==> config.mk <==
export PLATFORM = asap7
export DESIGN_NAME = phys_reg_free_list
export DESIGN_NICKNAME = d
export VERILOG_FILES = /design/src/rtl/core_types_pkg.sv /design/src/rtl/free_list_enq_compactor.sv /design/src/rtl/phys_reg_free_list.sv
export SDC_FILE = /design/constraint.sdc
export NUM_CORES = 1
export LEC_CHECK = 0
export BUFFER_PORTS_ARGS = -buffer_cell BUFx2_ASAP7_75t_R
export CORE_MARGIN = 2
export CORE_UTILIZATION = 50
export CORNER = BC
export CTS_BUF_LIST = BUFx2_ASAP7_75t_R
export DETAILED_ROUTE_END_ITERATION = 12
export PLACE_DENSITY = 0.71
export SETUP_SLACK_MARGIN = 5.0
export SYNTH_ARGS = -nofsm -noshare
export SYNTH_HDL_FRONTEND = slang
export SYNTH_SLANG_ARGS = --single-unit
==> constraint.sdc <==
# times in ps, capacitances in fF
create_clock -name CLK -period 580 [get_ports CLK]
set_input_delay 116 -clock CLK [delete_from_list [all_inputs] [get_ports CLK]]
set_output_delay 116 -clock CLK [all_outputs]
set_load 2 [all_outputs]
==> src/rtl/core_types_pkg.sv <==
// Shared core-wide types and constants used by the rename-stage free list.
package core_types_pkg;

    localparam int unsigned CORE_PHYS_REGS    = 64;
    localparam int unsigned CORE_ARCH_REGS    = 32;
    localparam int unsigned CORE_ENQ_WIDTH    = 2;
    localparam int unsigned CORE_CKPT_COLUMNS = 4;

    localparam int unsigned PHYS_REG_WIDTH         = $clog2(CORE_PHYS_REGS);
    localparam int unsigned LOG_CHECKPOINT_COLUMNS = $clog2(CORE_CKPT_COLUMNS);
    localparam int unsigned FREE_DEPTH             = CORE_PHYS_REGS - CORE_ARCH_REGS;
    localparam int unsigned LOG_FREE_DEPTH         = $clog2(FREE_DEPTH);

    typedef logic [PHYS_REG_WIDTH-1:0]         phys_reg_tag_t;
    typedef logic [LOG_CHECKPOINT_COLUMNS-1:0] checkpoint_column_t;
    typedef logic [LOG_FREE_DEPTH:0]           free_list_ptr_t;

endpackage

==> src/rtl/free_list_enq_compactor.sv <==
// Prefix popcount over the commit-side free ports: each valid port's slot offset from tail.
module free_list_enq_compactor #(
    parameter int unsigned ENQ_WIDTH = 2,
    parameter int unsigned CNT_W     = $clog2(ENQ_WIDTH + 1)
) (
    input  logic [ENQ_WIDTH-1:0]       i_enq_valid,
    output logic [ENQ_WIDTH*CNT_W-1:0] o_offset,
    output logic [CNT_W-1:0]           o_count
);

    logic [CNT_W-1:0] w_acc;

    always_comb begin
        w_acc    = '0;
        o_offset = '0;
        for (int i = 0; i < int'(ENQ_WIDTH); i++) begin
            o_offset[i*CNT_W +: CNT_W] = w_acc;
            w_acc = w_acc + CNT_W'(i_enq_valid[i]);
        end
        o_count = w_acc;
    end

endmodule

==> src/rtl/phys_reg_free_list.sv <==
// Circular FIFO of free physical register tags with per-branch head checkpoints.
module phys_reg_free_list
    import core_types_pkg::*;
#(
    parameter  int unsigned NUM_PHYS_REGS      = CORE_PHYS_REGS,
    parameter  int unsigned NUM_ARCH_REGS      = CORE_ARCH_REGS,
    parameter  int unsigned ENQ_WIDTH          = CORE_ENQ_WIDTH,
    parameter  int unsigned CHECKPOINT_COLUMNS = CORE_CKPT_COLUMNS,
    localparam int unsigned TAG_W = $clog2(NUM_PHYS_REGS),
    localparam int unsigned DEPTH = NUM_PHYS_REGS - NUM_ARCH_REGS,
    localparam int unsigned IDX_W = $clog2(DEPTH),
    localparam int unsigned PTR_W = IDX_W + 1,
    localparam int unsigned COL_W = (CHECKPOINT_COLUMNS > 1) ? $clog2(CHECKPOINT_COLUMNS) : 1,
    localparam int unsigned CNT_W = $clog2(ENQ_WIDTH + 1)
) (
    input  logic                       CLK,
    input  logic                       nRST,
    input  logic                       deq_valid,
    output logic                       deq_ready,
    output logic [TAG_W-1:0]           deq_tag,
    input  logic [ENQ_WIDTH-1:0]       enq_valid,
    input  logic [ENQ_WIDTH*TAG_W-1:0] enq_tag,
    input  logic                       save_valid,
    input  logic [COL_W-1:0]           save_column,
    input  logic                       restore_valid,
    input  logic [COL_W-1:0]           restore_column,
    output logic [PTR_W-1:0]           free_count,
    output logic                       empty,
    output logic                       overflow_err
);

    logic [PTR_W-1:0] r_head;
    logic [PTR_W-1:0] r_tail;
    logic [TAG_W-1:0] r_entry [DEPTH];
    logic [PTR_W-1:0] r_ckpt  [CHECKPOINT_COLUMNS];
    logic             r_overflow;

    logic [ENQ_WIDTH*CNT_W-1:0] w_offset;
    logic [CNT_W-1:0]           w_enq_cnt;
    logic                       w_pop;
    logic [PTR_W-1:0]           w_head_deq;
    logic [PTR_W-1:0]           w_head_next;
    logic [PTR_W-1:0]           w_occ;
    logic [PTR_W-1:0]           w_space;
    logic [PTR_W-1:0]           w_tail_next;
    logic                       w_overflow;
    logic [ENQ_WIDTH-1:0]       w_wr_en;
    logic [IDX_W-1:0]           w_wr_idx [ENQ_WIDTH];

    free_list_enq_compactor #(
        .ENQ_WIDTH (ENQ_WIDTH),
        .CNT_W     (CNT_W)
    ) u_compactor (
        .i_enq_valid (enq_valid),
        .o_offset    (w_offset),
        .o_count     (w_enq_cnt)
    );

    assign free_count   = r_tail - r_head;
    assign empty        = (free_count == '0);
    assign deq_ready    = !empty && !restore_valid;
    assign deq_tag      = r_entry[r_head[IDX_W-1:0]];
    assign overflow_err = r_overflow;

    // Free space is judged against the post-pop/post-restore head so a pop frees a slot this cycle.
    always_comb begin
        w_wr_en     = '0;
        w_pop       = deq_valid && deq_ready;
        w_head_deq  = r_head + PTR_W'(w_pop);
        w_head_next = restore_valid ? r_ckpt[restore_column] : w_head_deq;
        w_occ       = r_tail - w_head_next;
        w_space     = (w_occ >= PTR_W'(DEPTH)) ? '0 : PTR_W'(DEPTH) - w_occ;
        w_overflow  = PTR_W'(w_enq_cnt) > w_space;
        w_tail_next = r_tail + (w_overflow ? w_space : PTR_W'(w_enq_cnt));
        for (int i = 0; i < int'(ENQ_WIDTH); i++) begin
            w_wr_en[i]  = enq_valid[i] && (PTR_W'(w_offset[i*CNT_W +: CNT_W]) < w_space);
            w_wr_idx[i] = IDX_W'(r_tail + PTR_W'(w_offset[i*CNT_W +: CNT_W]));
        end
    end

    always_ff @(posedge CLK or negedge nRST) begin
        if (!nRST) begin
            r_head     <= '0;
            r_tail     <= PTR_W'(DEPTH);
            r_overflow <= 1'b0;
            for (int i = 0; i < int'(DEPTH); i++) begin
                r_entry[i] <= TAG_W'(NUM_ARCH_REGS + i);
            end
            for (int c = 0; c < int'(CHECKPOINT_COLUMNS); c++) begin
                r_ckpt[c] <= '0;
            end
        end else begin
            r_head <= w_head_next;
            r_tail <= w_tail_next;
            if (w_overflow) begin
                r_overflow <= 1'b1;
            end
            // A mispredict squashes any checkpoint taken in the same cycle.
            if (save_valid && !restore_valid) begin
                r_ckpt[save_column] <= w_head_deq;
            end
            for (int i = 0; i < int'(ENQ_WIDTH); i++) begin
                if (w_wr_en[i]) begin
                    r_entry[w_wr_idx[i]] <= enq_tag[i*TAG_W +: TAG_W];
                end
            end
        end
    end

endmodule

After elaboration in Yosys (flattened, before gate mapping)
Index checks and enable logic that the tools add are counted.
- register bits: 229
- input port bits: 23
- logic and storage cells: 94
- $add $sub $neg: 7
- bitwise gates (word level): 5
- muxes and demuxes: 20
- reductions and logical operators: 11
- order comparisons: 12
- operator list (kind ; number):
    192-bit bitwise mux ; 2
    192-bit 2-to-1 mux ; 2
    6-bit demux with 5-bit select ; 2
    6-bit 2-to-1 mux ; 10
    6-bit binary-select mux with 5-bit select ; 1
    24-bit bitwise mux ; 1
    6-bit >= comparator, second input constant ; 4
    5-bit NOT with 6-bit output ; 3
    6-bit binary-select mux with 2-bit select ; 1
    6-bit demux with 2-bit select ; 1
    6-bit by 1-bit less-than comparator with 1-bit output, second input constant ; 2
    6-bit subtractor ; 2
    1-bit logical AND ; 8
    6-bit by 1-bit adder with 6-bit output ; 1
    6-bit adder ; 1
    3-bit >= comparator, second input constant ; 2
    2-bit by 6-bit greater-than comparator with 1-bit output ; 1
    6-bit logical NOT ; 1
    1-bit by 6-bit less-than comparator with 1-bit output ; 1
    1-bit by 6-bit less-than comparator with 1-bit output, first input constant ; 1
    2-bit NOT with 3-bit output ; 2
    6-bit subtractor, first input constant ; 1
    5-bit by 1-bit adder with 5-bit output ; 1
    3-bit by 1-bit less-than comparator with 1-bit output, second input constant ; 1
    other kinds (2) ; 3

Longest topological paths before layout
Gate-level depths: netlist of the first run.
- depth in word-level cells: 15
- depth in mapped cells: 27

Hierarchy
Synthesis of the first run repeated with hierarchy kept, for this count alone.
- cells, all modules: 1856
- area, all modules: 242.465 µm²
- modules (own cells, without submodules) (module ; instances ; cells an instance ; area each (µm²) ; seq. area each (µm²)):
    phys_reg_free_list ; 1 ; 1849 ; 241.868 ; 86.809
    free_list_enq_compactor ; 1 ; 7 ; 0.598 ; 0.000

Least setup slack after synthesis of the first run
No wires, ideal clock.
- kind: reg2reg
- start: register r_head[0]
- end: register r_tail[4]
- setup time: 14.7 ps
- arrival time: 621.5 ps
- clock period less this slack: 636.2 ps
- path slack: -56.2 ps
- cell stages (with the launch flop): 25
- cells stage by stage: DFFASRHQNx1 > INVx1 > BUFx2 > AND2x2 > FAx1 > OR3x1 > AO21x1 > OR4x1 > OA211x2 > BUFx2 > OA211x2 > OR2x2 > FAx1 > INVx1 > AO22x1 > AO32x1 > MAJx2 > XOR2x2 > BUFx2 > OR3x1 > OR2x2 > FAx1 > INVx1 > OR3x1 > XNOR2x2
- cells in the longest elaborated chain, start to end: 13
- elaborated cells on any way between the ends: 14
- those cells by class: 5 x add/sub; 2 x order compare; 3 x mux; 4 x reduce/logical
- ends and longest elaborated chain (what ; line ; RTL):
    start, declared ; phys_reg_free_list.sv:32 ; logic [PTR_W-1:0] r_head;
    start signal, assigned ; phys_reg_free_list.sv:93 ; r_head <= w_head_next;
    6-bit subtractor * ; phys_reg_free_list.sv:59 ; assign free_count = r_tail - r_head;
    named net free_count[1] ; phys_reg_free_list.sv:27 ; output logic [PTR_W-1:0] free_count,
    6-bit logical NOT * ; phys_reg_free_list.sv:60 ; assign empty = (free_count == '0);
    1-bit logical NOT * ; phys_reg_free_list.sv:61 ; assign deq_ready = !empty && !restore_valid;
    1-bit logical AND * ; phys_reg_free_list.sv:61 ;
    1-bit logical AND * ; phys_reg_free_list.sv:68 ; w_pop = deq_valid && deq_ready;
    6-bit by 1-bit adder with 6-bit output * ; phys_reg_free_list.sv:69 ; w_head_deq = r_head + PTR_W'(w_pop);
    6-bit 2-to-1 mux * ; phys_reg_free_list.sv:70 ; w_head_next = restore_valid ? r_ckpt[restore_column] : w_head_deq;
    named net w_head_next[0] ; phys_reg_free_list.sv:42 ; logic [PTR_W-1:0] w_head_next;
    6-bit subtractor * ; phys_reg_free_list.sv:71 ; w_occ = r_tail - w_head_next;
    6-bit subtractor or 6-bit >= comparator (tied branches) ; phys_reg_free_list.sv:72 ; w_space = (w_occ >= PTR_W'(DEPTH)) ? '0 : PTR_W'(DEPTH) - w_occ;
    6-bit 2-to-1 mux * ; phys_reg_free_list.sv:72 ;
    2-bit by 6-bit greater-than comparator with 1-bit output ; phys_reg_free_list.sv:73 ; w_overflow = PTR_W'(w_enq_cnt) > w_space;
    6-bit 2-to-1 mux * ; phys_reg_free_list.sv:74 ; w_tail_next = r_tail + (w_overflow ? w_space : PTR_W'(w_enq_cnt));
    6-bit adder * ; phys_reg_free_list.sv:74 ;
    named net w_tail_next[4] ; phys_reg_free_list.sv:45 ; logic [PTR_W-1:0] w_tail_next;
    end signal, assigned ; phys_reg_free_list.sv:84 ; r_tail <= PTR_W'(DEPTH);
    end signal, assigned ; phys_reg_free_list.sv:94 ; r_tail <= w_tail_next;
    end, declared ; phys_reg_free_list.sv:33 ; logic [PTR_W-1:0] r_tail;
The timed path passes the listed nets; every way through them passes the cells marked *.
A chain may end at the register's enable or synchronous reset.

Final worst setup path of the first run
- start: register r_head[1]
- end: output deq_tag[4]
- cells in the longest elaborated chain, start to end: 4
- ends and longest elaborated chain (what ; line ; RTL):
    5-bit NOT with 6-bit output (not written as such) ; phys_reg_free_list.sv:62 ; assign deq_tag = r_entry[r_head[IDX_W-1:0]];
    6-bit binary-select mux with 5-bit select ; phys_reg_free_list.sv:62 ;
    6-bit 2-to-1 mux (not written as such) (2 in a row) ; phys_reg_free_list.sv:62 ;
    end, declared ; phys_reg_free_list.sv:20 ; output logic [TAG_W-1:0] deq_tag,
No other way between the ends. The select of a mux whose other input is x is not followed.

==> results.toml, run 1 <==
[status]
status = "complete, but fails checks"
failed_checks = "negative setup slack"

[detailed_routing]
wire_per_inst_um = 2.82
drc = 0
finalWirelength_um = 6410
viasPerCell = 8.70
ant_nets = 0
first_pass_iters = 6
vias = 19800
drtIter0Drc = 773

[clocking]
h-tree-depth = 2
cts_tree = "done"
cts-root-buf = "BUFx2"
cts.sinks = 229
clock_path_buffers = 3
cts_made_buffers = 43
worstSkewPairLatency_ps = 76
clkSlewWorstSetupHoldPaths_ps = 18

[synth]
async_flop_share_pct = 100
synth_top_flop_cell = "DFFASRHQNx1"
syn_area_um2 = 242
ys_seq_area_share_pct = 35.8
syn_avg_cell_area_um2 = 0.129
ys_ff_latch = 229
synth_cells = 1883
yosysUniqueCellTypes = 44
ys_warn_count = 1

[timing]
report.final.slew_viol_count = 0
tightest_slew_ps = 249
fin_ws_ps = -3.28
timing.slew.headroom_pct = 22.1
clock.fmax_mhz = 1710
rsz0062_at_grt = "no"
setup_viol = 4
timing.final.crit_period_ps = 583
finalHoldViolCount = 0
fin_skew_ps = 6.78
holdWs_ps = 37.1
fin_crit_sh_pct = 101

[setup_path]
crit_required_ps = 464
critPathTopFamily = "buffers and inverters"
crit_chain = "BUFx4 > BUFx6f > BUFx16f > OA211x2 > OR3x1 > OA211x2 > OR3x1 > OA21x2 > BUFx2"
critPathArrivalTime_ps = 467
cp_max_fo = 94
cp-end-kind = "primary output"
cpMaxStageDelayCell = "DFFASRHQNx1"
critical-path-max-stage-delay_ps = 54
ff2ff_setup_slack_ps = 15
crit_buf_inv = 4
worstSetupPathType = "reg2out"
startpoint_type = "flip-flop"

[placement]
gp_congestion = 0.583
placed_cells = 2189
place_area_um2 = 252
hpwl_um = 4050
place_ws_ps = 14.5
port_buffers = 37

[grt]
grt_pass1_vias = 16800
grt_max_degree = 123
gr-usage-all-layers_pct = 11.1
grt_pass1_wl_um = 9600
overflow = 0

[layout]
stdcell_count = 2277
final_nets = 2112
final_cell_mix = "OA21x2 (234), DFFASRHQNx1 (229), TIEHIx1 (229)"
final_area_um2 = 260
n_antenna_cell = 0
area_growth_pct = 7.11
layout-drive-gt1-share_pct = 29.8
final_common_cell = "OA21x2"

[floorplan]
fp.coreArea_um2 = 474
num_io_pins = 38
die_x_um = 26.0
die_h_um = 26.0
rows = 80
floorplan.die_area_um2 = 677
start_util_pct = 51.2

[power_and_ir_drop]
total_power_uw = 4260
p_per_area_nw_per_um2 = 16400
ir_drop_mv = 7.38
p_leak_uw = 0.131

[min_path]
hold_path.class = "in2async"

[run]
max_cap_violations = 0
-- layer usage --
metal | share of wire [%] | wire length [um] | global-route usage (%)
M3 | 48 | 3070 | 21.6
M7 | 0 | 0 | 0
M6 | 0.047 | 3 | 0
M4 | 16 | 1040 | 2.43
M5 | 2.4 | 151 | 2.09
M2 | 34 | 2150 | 28.0
-- flip-flops by register name, indices dropped and copies added (netlist names) --
name / cells
r_entry: 192
r_ckpt: 24
r_head: 6
r_tail: 6
overflow_err: 1
-- path summary, 6_finish.rpt --
check                                 from            to  cells past startpoint
worst max-delay path             r_head[1]    deq_tag[4]                      9
worst min-delay path                  nRST     r_ckpt[7]                      1
worst max register to register   r_tail[2]   r_entry[80]                     22
worst min register to register  r_ckpt[18]    r_ckpt[18]                      2
max in group asynchronous             nRST  r_entry[104]                      2
min in group CLK                r_ckpt[18]    r_ckpt[18]                      2
-- Yosys cell counts (43+ instances only) --
library cell	count	area [um^2]
DFFASRHQNx1	229	86.8
OA21x2	234	23.9
AND3x1	184	16.1
BUFx2	145	10.6
AND2x2	43	3.76
AO21x1	105	9.19
AOI21x1	62	7.23
AO221x1	101	14.7
NAND2x1	168	14.7
OA211x2	109	12.7
OR3x1	131	11.5
INVx1	174	7.61
-- area by class of cell --
cell class | count | area (um^2)
inverter | 179 | 7.95
fill | 2579 | 214
tap | 160 | 4.67
clock inverter | 9 | 0.583
tie | 229 | 10.0
timing repair buffer | 105 | 10.1
clock buffer | 68 | 4.96
multi-input combinational | 1298 | 135
sequential | 229 | 86.8
-- power breakdown --
part / internal (uW) / total [uW] / switching [uW]
logic: 1240 / 2690 / 1450
registers: 983 / 1170 / 189
clock network: 158 / 395 / 237
-- through the flow --
stage               setup TNS [ps]  util (%)
detailed placement               0      53.3
global placement                 0      53.3
floorplan                    -50.5         -
CTS                              0      54.4
global route                     0      54.8
finish                       -10.2      54.8
-- logic make-up after synthesis --
kind of cell    synth area share (%)
compound gates                  30.3
simple gates                    22.9
buf+inv                         8.90
flops                           35.8
xor+xnor                        1.55
fa+ha+maj                      0.553
other cells                   0.0180
-- repair_timing --
item	CTS	global route
resized for setup	0	12
setup buffers	0	9
hold buffers	0	0
endpoints found under the setup margin	0	155
(Power assumes the default switching activity.)
==> run 2, diff against run 1 <==
--- a/config.mk
+++ b/config.mk
@@ -6,7 +6,8 @@
 export NUM_CORES = 1
 export LEC_CHECK = 0
 export BUFFER_PORTS_ARGS = -buffer_cell BUFx2_ASAP7_75t_R
-export CORE_MARGIN = 2
+export CAP_MARGIN = 10
+export CORE_MARGIN = 0.75
 export CORE_UTILIZATION = 50
 export CORNER = BC
 export CTS_BUF_LIST = BUFx2_ASAP7_75t_R
==> run 2 against run 1 <==
  * The run now ends clean
  * First-iteration DRC count rose by 3.1%
  * Combinational power barely moved
  * Fmax rose by 0.74%
  * Clock power fell by 5.8%
  * Critical path type is now reg2reg
  * Critical endpoint is now r_entry[30]
  * Largest cell class unchanged
==> results.toml, run 2 (synthesis results as in run 1) <==
[status]
status = "finished clean"

[floorplan]
die_h_um = 23.5
num_io_pins = 38
rows = 81
fp.coreArea_um2 = 481
floorplan.die_area_um2 = 553
start_util_pct = 50.4
die_x_um = 23.5

[layout]
largest_reg_flops = 192
n_antenna_cell = 0
stdcell_count = 2257
regMostFlops = "r_entry"
final_common_cell = "OA21x2"
layout-drive-gt1-share_pct = 29.1
fin_util_pct = 53.6
final_nets = 2098
final_cell_mix = "OA21x2 (234), DFFASRHQNx1 (229), TIEHIx1 (229)"
reg_top3 = "r_entry: 192 flops, r_ckpt: 24 flops"
area_growth_pct = 6.33
fillCellCount = 2604

[grt]
gr-usage-all-layers_pct = 13.6
grt_pass1_wl_um = 9550
grt_max_degree = 79
overflow = 0
grt_pass1_vias = 16700

[setup_path]
critPathArrivalTime_ps = 640
cpMaxStageDelayCell = "DFFASRHQNx1"
critical-path-max-stage-delay_ps = 56
cp_max_fo = 62
crit_chain = "INVx1 > FAx1 > INVx1 > XNOR2x1 > OR3x1 > AO21x1 > OR4x1 > OA211x2 > OA211x2 > OR2x2 > FAx1 > INVx1 > AO22x1 > AO32x1 > MAJx2 > XNOR2x2 > BUFx10 > NAND2x2 > AO221x1 > OA21x2"
cp-end-kind = "flip-flop"
worstSetupPathType = "reg2reg"
crit_buf_inv = 4
critPathTopFamily = "compound AO/OA/AOI/OAI gates"
crit_path_frequent_cell = "INVx1"
startpoint_type = "flip-flop"
crit_required_ps = 641

[placement]
placed_cells = 2185
port_buffers = 37
hpwl_um = 3980
gp_congestion = 0.588

[clocking]
cts_tree = "done"
worstSkewPairLatency_ps = 76
cts-root-buf = "BUFx2"
clkSlewWorstSetupHoldPaths_ps = 18
cts.sinks = 229
cts_made_buffers = 43
clock_path_buffers = 3
h-tree-depth = 2

[detailed_routing]
drtIter0Drc = 797
ant_nets = 0
drc = 0
finalWirelength_um = 6460
vias = 19800
first_pass_iters = 5
viasPerCell = 8.78
wire_per_inst_um = 2.86

[power_and_ir_drop]
p_per_area_nw_per_um2 = 16300
total_power_uw = 4210
ir_drop_mv = 8.94
p_leak_uw = 0.130

[timing]
timing.slew.headroom_pct = 36.9
report.final.slew_viol_count = 0
fin_crit_sh_pct = 99.8
setup_viol = 0
timing.final.crit_period_ps = 579
finalHoldViolCount = 0
tightest_slew_ps = 202
fin_skew_ps = 5.60
rsz0062_at_grt = "yes"
clock.fmax_mhz = 1730

[run]
max_cap_violations = 0

[min_path]
hold_path.class = "in2async"
[run 2: changes by cell type in the layout (fill, tap and decap cells not counted), sizes merged]
cell   delta
BUF      -20
INV       -1
XNOR2     -1
[run 2: path summary, 6_finish.rpt]
kind,to,slack [ps],cells after the start,start
max reg2reg,r_entry[30],1,20,r_head[1]
min in group CLK,r_ckpt[10],49,2,r_ckpt[10]
max,r_entry[30],1,20,r_head[1]
min reg2reg,r_ckpt[10],49,2,r_ckpt[10]
max in group asynchronous,r_entry[141],376,2,nRST
min,r_entry[18],46,1,nRST
[run 2: what timing repair did]
| action | CTS | global route |
|---|---|---|
| setup buffers | 0 | 3 |
| hold buffers | 0 | 0 |
| setup endpoints to repair | 0 | 71 |
| resized for setup | 0 | 17 |
[run 2: where the power goes]
group,switching (uW),internal [uW]
clock,231,141
combinational,1440,1220
sequential,194,983
total,1870,2340
[run 2: final cells by class]
| type | instances | area, um^2 | area share, % |
|---|---|---|---|
| multi-input combinational | 1297 | 134 | 52.1 |
| tie | 229 | 10.0 | 3.89 |
| sequential | 229 | 86.8 | 33.7 |
| timing repair buffer | 92 | 8.92 | 3.46 |
| clock inverter | 8 | 0.467 | 0.181 |
| inverter | 179 | 7.95 | 3.08 |
| tap | 162 | 4.72 | 1.83 |
| clock buffer | 61 | 4.45 | 1.73 |
[run 2: layer usage]
| metal | share of wire [%] | vias to the layer above | global-route usage [%] | wire length (um) |
|---|---|---|---|---|
| M5 | 2.4 | 0 | 2.55 | 156 |
| M1 | - | 6838 | - | - |
| M2 | 34 | 11000 | 34.9 | 2200 |
| M6 | 0 | 0 | 0 | 0 |
| M3 | 47 | 1849 | 26.4 | 3070 |
| M4 | 16 | 142 | 3.24 | 1040 |
| M7 | 0 | - | 0 | 0 |
[run 2: metrics by stage]
stage,TNS (ps),setup WS [ps],hold WS [ps],instance area (um^2)
finish,0,0.995,45.6,258
global route,0,2.34,39.2,258
CTS,0,15.6,42.8,257
detailed placement,0,15.5,47.8,252
global placement,0,16.4,48.0,252
floorplan,-50.5,-25.1,46.9,253
[run 2: worst register-to-register path, stage by stage, from the launching register on]
cell and delay (ps):
DFFASRHQNx1 56, INVx1 18, FAx1 19, INVx1 16, XNOR2x1 20, OR3x1 27
AO21x1 23, OR4x1 28, OA211x2 31, OA211x2 28, OR2x2 19, FAx1 22
INVx1 17, AO22x1 21, AO32x1 23, MAJx2 24, XNOR2x2 26, BUFx10 24
NAND2x2 79, AO221x1 26, OA21x2 16
==> run 3, diff against run 2 <==
--- a/config.mk
+++ b/config.mk
@@ -5,7 +5,7 @@
 export SDC_FILE = /design/constraint.sdc
 export NUM_CORES = 1
 export LEC_CHECK = 0
-export BUFFER_PORTS_ARGS = -buffer_cell BUFx2_ASAP7_75t_R
+export BUFFER_PORTS_ARGS = -buffer_cell BUFx3_ASAP7_75t_R
 export CAP_MARGIN = 10
 export CORE_MARGIN = 0.75
 export CORE_UTILIZATION = 50
==> constraint.sdc (replaced) <==
# times in ps, capacitances in fF
create_clock -name CLK -period 580 [get_ports CLK]
set_input_delay 29 -clock CLK [delete_from_list [all_inputs] [get_ports CLK]]
set_output_delay 29 -clock CLK [all_outputs]
set_load 2 [all_outputs]
==> run 3 against run 2 <==
  * Total power increased by 4.0%
  * Combinational power increased by 6%
  * Count of clock-buffer cells in the layout increased by 5
  * Register-to-register slack improved by 8 ps
  * Clock skew increased by 2.4 ps
  * Flip-flop and latch count unchanged
  * First-iteration DRC count increased by 4.0%
  * Wire length increased by 2.8%
  * Fmax increased by 1.4%
  * Non-clock buffer count increased by 47
==> results.toml, run 3 (synthesis results as in run 1) <==
[timing]
rsz0062_at_grt = "no"
final.setup.tns_ps = 0
clock.fmax_mhz = 1750
fin_crit_sh_pct = 98.5
timing.final.crit_period_ps = 571
finalHoldViolCount = 0
tightest_slew_ps = 253
timing.slew.headroom_pct = 21.1
setup_viol = 0
report.final.slew_viol_count = 0
holdWs_ps = 4.98
fin_ws_ps = 8.88
fin_skew_ps = 8.00

[grt]
gr-usage-all-layers_pct = 13.8
grt_pass1_wl_um = 9660
overflow = 0
grt_pass1_vias = 17100
grt_max_degree = 73
m3_usage_pct = 27.9
grt-busiest-layer = "M2"
m4_usage_pct = 3.35
use_m2_pct = 33.8

[layout]
fin_util_pct = 54.8
fillCellCount = 2574
area_growth_pct = 8.63
multi_input_area_um2 = 135
final_nets = 2148
layout-drive-gt1-share_pct = 31.4
reg_top3 = "r_entry: 192 flops, r_ckpt: 24 flops"
final_common_cell = "OA21x2"
regArea_um2 = 86.8
final_cell_mix = "OA21x2 (234), DFFASRHQNx1 (229), TIEHIx1 (229)"
largest_reg_flops = 192
n_antenna_cell = 0
regMostFlops = "r_entry"

[detailed_routing]
drtIter0Drc = 829
drc = 0
vias = 20200
wire_per_inst_um = 2.87
first_pass_iters = 5
ant_nets = 0
finalWirelength_um = 6650
viasPerCell = 8.73

[run]
max_cap_violations = 0

[setup_path]
cpMaxStageDelayCell = "DFFASRHQNx1"
timing.rr.start = "r_head[0]"
cp_max_fo = 35
critPathLaunch = "r_head[0]"
crit_required_ps = 642
startpoint_type = "flip-flop"
cp-end-kind = "flip-flop"
crit_chain = "INVx2 > AND2x4 > FAx1 > INVx1 > MAJx2 > AO21x1 > AO21x2 > OA31x2 > XNOR2x2 > AO21x1 > OA211x2 > OR2x2 > FAx1 > BUFx3 > NAND2x1 > AND2x2 > AO32x1 > MAJx2 > XNOR2x2 > BUFx6f > BUFx6f > NAND2x1 > AO221x1 > OA21x2"
critPathArrivalTime_ps = 634
r2r_cells = 24
worstSetupPathType = "reg2reg"
critical-path-max-stage-delay_ps = 53

[floorplan]
die_h_um = 23.5
fp.coreArea_um2 = 481
die_x_um = 23.5
floorplan.die_area_um2 = 553
start_util_pct = 50.4
rows = 81
num_io_pins = 38

[clocking]
worstSkewPairLatency_ps = 79
clock_path_buffers = 3
cts_tree = "done"
cts-root-buf = "BUFx2"
cts_made_buffers = 43
h-tree-depth = 2
clkSlewWorstSetupHoldPaths_ps = 20
cts.sinks = 229

[placement]
hpwl_um = 4020
port_buffers = 37
gp_congestion = 0.585
place_ws_ps = 11.1

[power_and_ir_drop]
p_per_area_nw_per_um2 = 16600
ir_drop_mv = 8.47
p_leak_uw = 0.135

[min_path]
hp-start = "enq_tag[9]"
hold_path.class = "in2reg"
hold_path_depth = 3

[status]
status = "finished clean"
## run 3: cell count changes in the layout (fill, tap and decap cells not counted), sizes merged
cell,delta
BUF,+52
INV,+1
AND4,+3
## run 3: worst max-delay path, delay by kind of cell (launching register included)
kind	cells	cell delay (ps)
simple gates	5	89
flops	1	53
compound gates	8	167
fa+ha+maj	4	79
buf+inv	5	87
xor+xnor	2	59
## run 3: what timing repair did
| item | 4_1_cts | 5_1_grt |
|---|---|---|
| setup buffers | 2 | 14 |
| gates resized for setup | 0 | 34 |
| endpoints found under the hold margin | 172 | 12 |
| hold buffers | 25 | 5 |
| pin swaps | 1 | 8 |
| endpoints found under the setup margin | 6 | 170 |
| cloned | 0 | 6 |
## run 3: area by class of cell
cell class	instances	area share, %
clock buffers	66	1.83
clock inverters	9	0.205
inverters	179	3.02
multi-input cells	1300	51.4
flip-flops and latches	229	33.0
well taps	162	1.79
tie cells	229	3.80
repair buffers	139	5.03
## run 3: report_power, final
part | switching, uW | total [uW] | internal, uW | leakage [uW]
clock | 236 | 388 | 152 | 0.00318
sequential | 193 | 1180 | 983 | 0.0272
combinational | 1490 | 2810 | 1320 | 0.104
total | 1920 | 4380 | 2460 | 0.135
## run 3: layer usage
| metal | routed length, um | share of wire (%) |
|---|---|---|
| M2 | 2130 | 32 |
| M3 | 3240 | 49 |
| M4 | 1120 | 17 |
| M5 | 150 | 2.3 |
| M6 | 0 | 0 |
| M7 | 0 | 0 |
## run 3: through the flow
stage          power (uW)  cell area, um^2  instances
2_1_floorplan        3490              253       2111
3_3_place_gp         3780              252       2186
3_5_place_dp         3810              252       2186
4_1_cts              4200              260       2288
5_1_grt              4490              263       2313
6_report             4380              263       2313
## run 3: worst paths after layout
path | slack (ps) | end
max | 9 | r_entry[158]
min | 5 | r_entry[45]
max reg2reg | 9 | r_entry[158]
min reg2reg | 48 | r_ckpt[22]
max in group asynchronous | 407 | r_entry[180]
min in group asynchronous | 14 | r_entry[20]
